<file path="src/rtl/clock_period_monitor.sv">
// Measures period, high time and low time of an asynchronous divided clock in
// clock_in cycles, and flags lock, mismatch and loss-of-clock against a divisor.
//
// state | meaning
// SEEK  | waiting for the first valid rising edge; the partial period is dropped
// HIGH  | counting a period, synced input high since the last rising edge
// LOW   | counting a period, synced input low; next rising edge completes it
module clock_period_monitor #(
  parameter int CNT_W       = 16,
  parameter int SYNC_STAGES = 2,
  parameter int LOCK_COUNT  = 4,
  parameter int TOL         = 0
) (
  input  logic             clock_in,
  input  logic             rst,
  input  logic             sample_in,
  input  logic [3:0]       divisor,
  output logic [CNT_W-1:0] period,
  output logic [CNT_W-1:0] high_time,
  output logic [CNT_W-1:0] low_time,
  output logic             meas_valid,
  output logic             locked,
  output logic             mismatch,
  output logic             timeout
);

  localparam logic [CNT_W-1:0] CNT_MAX = '1;
  localparam int               LC_W    = $clog2(LOCK_COUNT + 1);

  typedef enum logic [1:0] {SEEK, HIGH, LOW} state_t;

  logic [SYNC_STAGES-1:0] r_sync;
  logic [SYNC_STAGES:0]   r_vld;
  logic                   r_s_d;
  logic                   r_rise;
  logic                   r_fall;
  state_t                 r_state;
  logic [CNT_W-1:0]       r_pcnt;
  logic [CNT_W-1:0]       r_hcnt;
  logic [LC_W-1:0]        r_lcnt;

  logic                   w_s;
  logic [CNT_W-1:0]       w_div;
  logic [CNT_W-1:0]       w_diff;
  logic                   w_match;
  logic                   w_chk_en;

  assign w_s      = r_sync[SYNC_STAGES-1];
  assign w_div    = CNT_W'(divisor);
  assign w_diff   = (r_pcnt >= w_div) ? (r_pcnt - w_div) : (w_div - r_pcnt);
  assign w_match  = (w_diff <= CNT_W'(TOL));
  assign w_chk_en = (divisor > 4'd1);

  // r_vld tracks which pipeline flops hold real samples since reset, so the
  // cleared synchronizer cannot fake a rising edge while sample_in is high.
  always_ff @(posedge clock_in) begin
    if (rst) begin
      r_sync <= '0;
      r_vld  <= '0;
      r_s_d  <= 1'b0;
      r_rise <= 1'b0;
      r_fall <= 1'b0;
    end else begin
      r_sync <= {r_sync[SYNC_STAGES-2:0], sample_in};
      r_vld  <= {r_vld[SYNC_STAGES-1:0], 1'b1};
      r_s_d  <= w_s;
      r_rise <= r_vld[SYNC_STAGES] & w_s & ~r_s_d;
      r_fall <= r_vld[SYNC_STAGES] & ~w_s & r_s_d;
    end
  end

  // r_s_d is the level aligned with r_rise / r_fall.
  always_ff @(posedge clock_in) begin
    if (rst) begin
      r_state    <= SEEK;
      r_pcnt     <= '0;
      r_hcnt     <= '0;
      r_lcnt     <= '0;
      period     <= '0;
      high_time  <= '0;
      low_time   <= '0;
      meas_valid <= 1'b0;
      locked     <= 1'b0;
      mismatch   <= 1'b0;
      timeout    <= 1'b0;
    end else begin
      meas_valid <= 1'b0;
      mismatch   <= 1'b0;
      timeout    <= 1'b0;
      if (!w_chk_en) begin
        locked <= 1'b0;
        r_lcnt <= '0;
      end
      case (r_state)
        SEEK: begin
          if (r_rise) begin
            r_pcnt  <= CNT_W'(1);
            r_hcnt  <= CNT_W'(1);
            r_state <= HIGH;
          end
        end
        HIGH: begin
          if (r_pcnt == CNT_MAX) begin
            timeout <= 1'b1;
            locked  <= 1'b0;
            r_lcnt  <= '0;
            r_state <= SEEK;
          end else begin
            r_pcnt <= r_pcnt + 1'b1;
            if (r_s_d) r_hcnt <= r_hcnt + 1'b1;
            if (r_fall) r_state <= LOW;
          end
        end
        LOW: begin
          // A rise on the saturating cycle still completes the period.
          if (r_rise) begin
            period     <= r_pcnt;
            high_time  <= r_hcnt;
            low_time   <= r_pcnt - r_hcnt;
            meas_valid <= 1'b1;
            r_pcnt     <= CNT_W'(1);
            r_hcnt     <= CNT_W'(1);
            r_state    <= HIGH;
            if (w_chk_en) begin
              if (w_match) begin
                if (r_lcnt < LC_W'(LOCK_COUNT)) r_lcnt <= r_lcnt + 1'b1;
                locked <= (r_lcnt >= LC_W'(LOCK_COUNT - 1));
              end else begin
                r_lcnt   <= '0;
                locked   <= 1'b0;
                mismatch <= 1'b1;
              end
            end
          end else if (r_pcnt == CNT_MAX) begin
            timeout <= 1'b1;
            locked  <= 1'b0;
            r_lcnt  <= '0;
            r_state <= SEEK;
          end else begin
            r_pcnt <= r_pcnt + 1'b1;
          end
        end
        default: r_state <= SEEK;
      endcase
    end
  end

endmodule

</file>
<file path="config.mk">
export PLATFORM = asap7
export DESIGN_NAME = clock_period_monitor
export DESIGN_NICKNAME = d
export VERILOG_FILES = /design/src/rtl/clock_period_monitor.sv
export SDC_FILE = /design/constraint.sdc
export NUM_CORES = 1
export LEC_CHECK = 0
export BUFFER_PORTS_ARGS = -buffer_cell BUFx4_ASAP7_75t_R
export CAP_MARGIN = 40
export CORE_MARGIN = 1
export CORE_UTILIZATION = 35
export CORNER = BC
export CTS_CLUSTER_SIZE = 24
export DETAILED_ROUTE_END_ITERATION = 7
export MAX_ROUTING_LAYER = M5
export PLACE_DENSITY_LB_ADDON = 0.1
export SLEW_MARGIN = 20
export SYNTH_ARGS = -nofsm -noshare
export SYNTH_HDL_FRONTEND = slang
export SYNTH_SLANG_ARGS = --single-unit
export TNS_END_PERCENT = 1
</file>
<file path="constraint.sdc">
# times in ps, capacitances in fF
create_clock -name clock_in -period 776 [get_ports clock_in]
set_clock_uncertainty 20 [all_clocks]
set_input_delay 77.6 -clock clock_in [delete_from_list [all_inputs] [get_ports clock_in]]
set_output_delay 77.6 -clock clock_in [all_outputs]
set_load 5 [all_outputs]
</file>
==> results.md <==
- Dominant delay contributor by cell family on the critical path: compound AO/OA/AOI/OAI gates
- Cts-stage hold buffer count: 0
- Relative slew slack: 0.532
- Net count of the finished layout: 695
- Overall die height: 17.2 um
- Mean cell area of the mapped netlist: 0.122 sq um
- Starting utilization of the core area: 0.358
- Status: finished, final reports clean
- Predominant post-synthesis flop cell: DFFHQNx1_ASAP7_75t_R
- Final Cycle Share: 0.416
- Reg2Reg Capture Point: low_time[12]$_SDFFE_PP0P_
- Startpoint type of the worst setup path: register
- Crit Reg-Reg Startpoint: r_hcnt[0]$_SDFFE_PP0P_
- Number of optimization iterations in the first detailed-route pass: 3
- Number of failing setup endpoints in the final timing report: 0
- Highest net fanout along the worst path: 6
- Pwr/cell area: 3700 nW/um^2
- Static power due to leakage: 63.8 nW
- Die width: 17.2 um
- Global-route wire length before repair: 2800 um
- Placed inst area: 86.9 sq um
- CTS max path bufs: 2
- Largest net degree at the start of global routing: 43
- Post-detailed-route wirelength per cell: 2.23 um
- Number of vias per cell after detailed routing: 7.12
- Sum of negative setup slack: 0 ps
- Worst VDD drop: 1070 uV
- Iteration-0 DRC count of the detailed router: 114
- Post-layout minimum cycle time: 323 ps
- Post-synthesis async set-or-reset flop share: 0
- Wire length the detailed router placed on M2: 794 um
- Root buffer cell: BUFx4_ASAP7_75t_R
- Half-perimeter wire length after detailed placement: 1310 um
- Post-synthesis instance total: 659
- Cell count after placement: 786
- Maximum level of the CTS H-tree: 3
- Cell-by-cell listing of the critical path: INVx1 > AND2x2 > FAx1 > AO21x1 > AO211x2 > AO32x1 > AOI211x1 > OR5x1 > NAND3x1
- Final Cell Area: 88.9 sq um
- Transition time of the tightest slew-check pin: 150 ps
- Die Area: 295 sq um
- Worst Setup Slack post-DPL: 438 ps
- PostCTS Resize Cnt: 0
- Register area share after synthesis: 0.352
- Slowest stage delay, CP: 52 ps
- Number of buffers inserted by post-CTS setup repair: 0
- Synthesis-stage register bit count: 97
- Arithmetic-cell share of the synthesized area counting full adders, half adders and majority gates: 0.0140
- Setup slack after layout: 453 ps
- Via count of the first global-routing pass: 5346
- Placer's final routability congestion estimate: 0.600
- Synthesized netlist net count: 667
- Netlist cell types: 40
- Hold Violations, Final: 0
- Clk Latency, worst-skew pair: 50 ps
- Arrival time of data at the critical path endpoint: 343 ps
- Total number of clock tree sinks: 97
- Reg2Reg Setup Slack: 453 ps
- Number of buffers inserted during clock tree synthesis: 9
- Capturing element type of the critical path: register
- Class of the worst hold path: register to register
- Global Route Usage Sum: 0.0953
- Clock edge transition at the registers on the reported setup and hold paths: 23 ps
- Launch point of the worst hold path: r_sync[0]$_SDFF_PP0_
- Max-cap violations: 0
- Commonest non-fill, non-tap cell in the layout: INVx1_ASAP7_75t_R
- # port buffers: 58
- Num rows: 55
- Area growth, synth to finish: 10.5%
- Setup repair after global routing missed its margin: false
- Xor/xnor share of the synthesized area: 0.0578
- Ratio of cells with drive above 1 in the final layout: 0.348
- CTS tree: built
- Worst setup path category: register to register
- Compound-cell area share of the yosys netlist: 0.218
- Number of slew-limit violations in the final report: 0
- Reg2reg path depth: 9
- Worst min-delay path endpoint: r_sync[1]$_SDFF_PP0_
- Area of the core: 225 sq um
- Area fraction in and, or, nand and nor cells after synthesis: 0.263
- Launching element of the worst setup path: r_hcnt[0]$_SDFFE_PP0P_
- M4 Routed Length: 88 um
- Total wirelength of the detailed-routed design: 1790 um
- Max Fclk: 3100 MHz
- M3 demand-to-capacity share in global routing: 0.142
- M4 track utilization from global routing: 0.0151
- Filler-free cell count of the finished design: 802
- Count of antenna-violating nets left after detailed routing: 0
- I/O pin count: 59
- Yosys warning total: 1
- Library cell contributing the largest single delay on the critical path: DFFHQNx1_ASAP7_75t_R
- M2 Track Usage GR: 0.177
- Grt ovf: 0
- Count of inserted antenna diode cells: 0
- Number of cells on the worst hold path: 1
- GRT busiest layer: M2
- Most frequent cells in the layout: INVx1_ASAP7_75t_R (100), DFFHQNx1_ASAP7_75t_R (97), BUFx4_ASAP7_75t_R (67)
- Summed instance area of the synthesized netlist: 80.5 sq um
- Buf+Inv Stages, Crit Path: 1
- Largest family of logic cells by synthesized area: simple AND/OR/NAND/NOR gates
- M3 wire length: 847 um
- Post-route DRC: 0
- Via count: 5708
- Required time of the worst setup path: 796 ps
kinds of logic after synthesis:
kind of cell | count (synthesis)
buffers and inverters | 145
AND/OR/NAND/NOR | 225
flip-flops | 97
AO/OA/AOI/OAI | 155
adder cells (fa/ha/maj) | 8
XOR/XNOR | 29
how the worst max path moves through the flow:
stage / slack [ps] / cells after the start / to
after CTS: 456 / 9 / low_time[12]$_SDFFE_PP0P_
after floorplan: 484 / 7 / r_hcnt[15]$_SDFFE_PP0P_
after global routing: 444 / 9 / low_time[12]$_SDFFE_PP0P_
after detailed placement: 438 / 6 / r_pcnt[13]$_SDFFE_PP0P_
after global placement: 441 / 6 / r_pcnt[13]$_SDFFE_PP0P_
final: 453 / 9 / low_time[12]$_SDFFE_PP0P_
layer usage:
metal  part of all wire  up-vias
M5                0.031        0
M3                 0.47      246
M7                    0        -
M6                    0        0
M2                 0.44     3137
M1                    -     2280
M4                0.049       45
Yosys cell counts, types with 7 or more instances:
cell type             count  share of area
INVx1_ASAP7_75t_R       100          0.054
DFFHQNx1_ASAP7_75t_R     97           0.35
NAND2x1_ASAP7_75t_R      65          0.071
OA211x2_ASAP7_75t_R      54          0.078
BUFx2_ASAP7_75t_R        43          0.039
AO21x1_ASAP7_75t_R       35          0.038
OR3x1_ASAP7_75t_R        32          0.035
AND2x2_ASAP7_75t_R       30          0.033
NOR2x1_ASAP7_75t_R       22          0.024
XNOR2x2_ASAP7_75t_R      19          0.038
AND3x1_ASAP7_75t_R       17          0.018
OA21x2_ASAP7_75t_R       15          0.019
OAI21x1_ASAP7_75t_R      15          0.022
AND4x1_ASAP7_75t_R       13          0.016
OR2x2_ASAP7_75t_R        12          0.013
XOR2x2_ASAP7_75t_R       10          0.020
AOI21x1_ASAP7_75t_R       9          0.013
OR4x1_ASAP7_75t_R         9          0.011
AO22x1_ASAP7_75t_R        7          0.011
AO32x1_ASAP7_75t_R        7          0.010
MAJx2_ASAP7_75t_R         7          0.011
worst register-to-register path, stage delays in order, from the launching register on:
cell and delay (ps):
DFFHQNx1_ASAP7_75t_R 52, INVx1_ASAP7_75t_R 25, AND2x2_ASAP7_75t_R 26, FAx1_ASAP7_75t_R 22, AO21x1_ASAP7_75t_R 22, AO211x2_ASAP7_75t_R 26, AO32x1_ASAP7_75t_R 26, AOI211x1_ASAP7_75t_R 39
OR5x1_ASAP7_75t_R 44, NAND3x1_ASAP7_75t_R 13
metrics by stage:
stage / hold slack (ps) / utilization / power, W
2_1_floorplan: 12.8 / - / 0.000203
3_3_place_gp: 13.6 / 0.385 / 0.000205
3_5_place_dp: 13.5 / 0.387 / 0.000205
4_1_cts: 14.1 / 0.396 / 0.000331
5_1_grt: 15.5 / 0.396 / 0.000338
6_report: 13.8 / 0.396 / 0.000329
power by group:
group,switching (W),internal (W),leakage (nW)
sequential,0.000000481,0.000187,16.0
clock,0.0000682,0.0000632,1.72
combinational,0.00000609,0.00000342,46.1
total,0.0000748,0.000254,63.8
flip-flops by register name, summed over array words and instances, names as in the netlist, 2 cells and up:
name       cells
r_vld          3
period        16
r_state        2
high_time     16
r_lcnt         3
r_sync         2
low_time      16
r_hcnt        16
r_pcnt        16
layout make-up:
cell class | instances | area (sq um)
multi-input cells | 417 | 44.5
well taps | 110 | 3.21
inverters | 100 | 4.37
clock inverters | 2 | 0.175
fillers | 1125 | 136
flip-flops and latches | 97 | 28.3
repair buffers | 62 | 6.50
clock buffers | 14 | 1.90
Power figures use the tool's default switching activity.
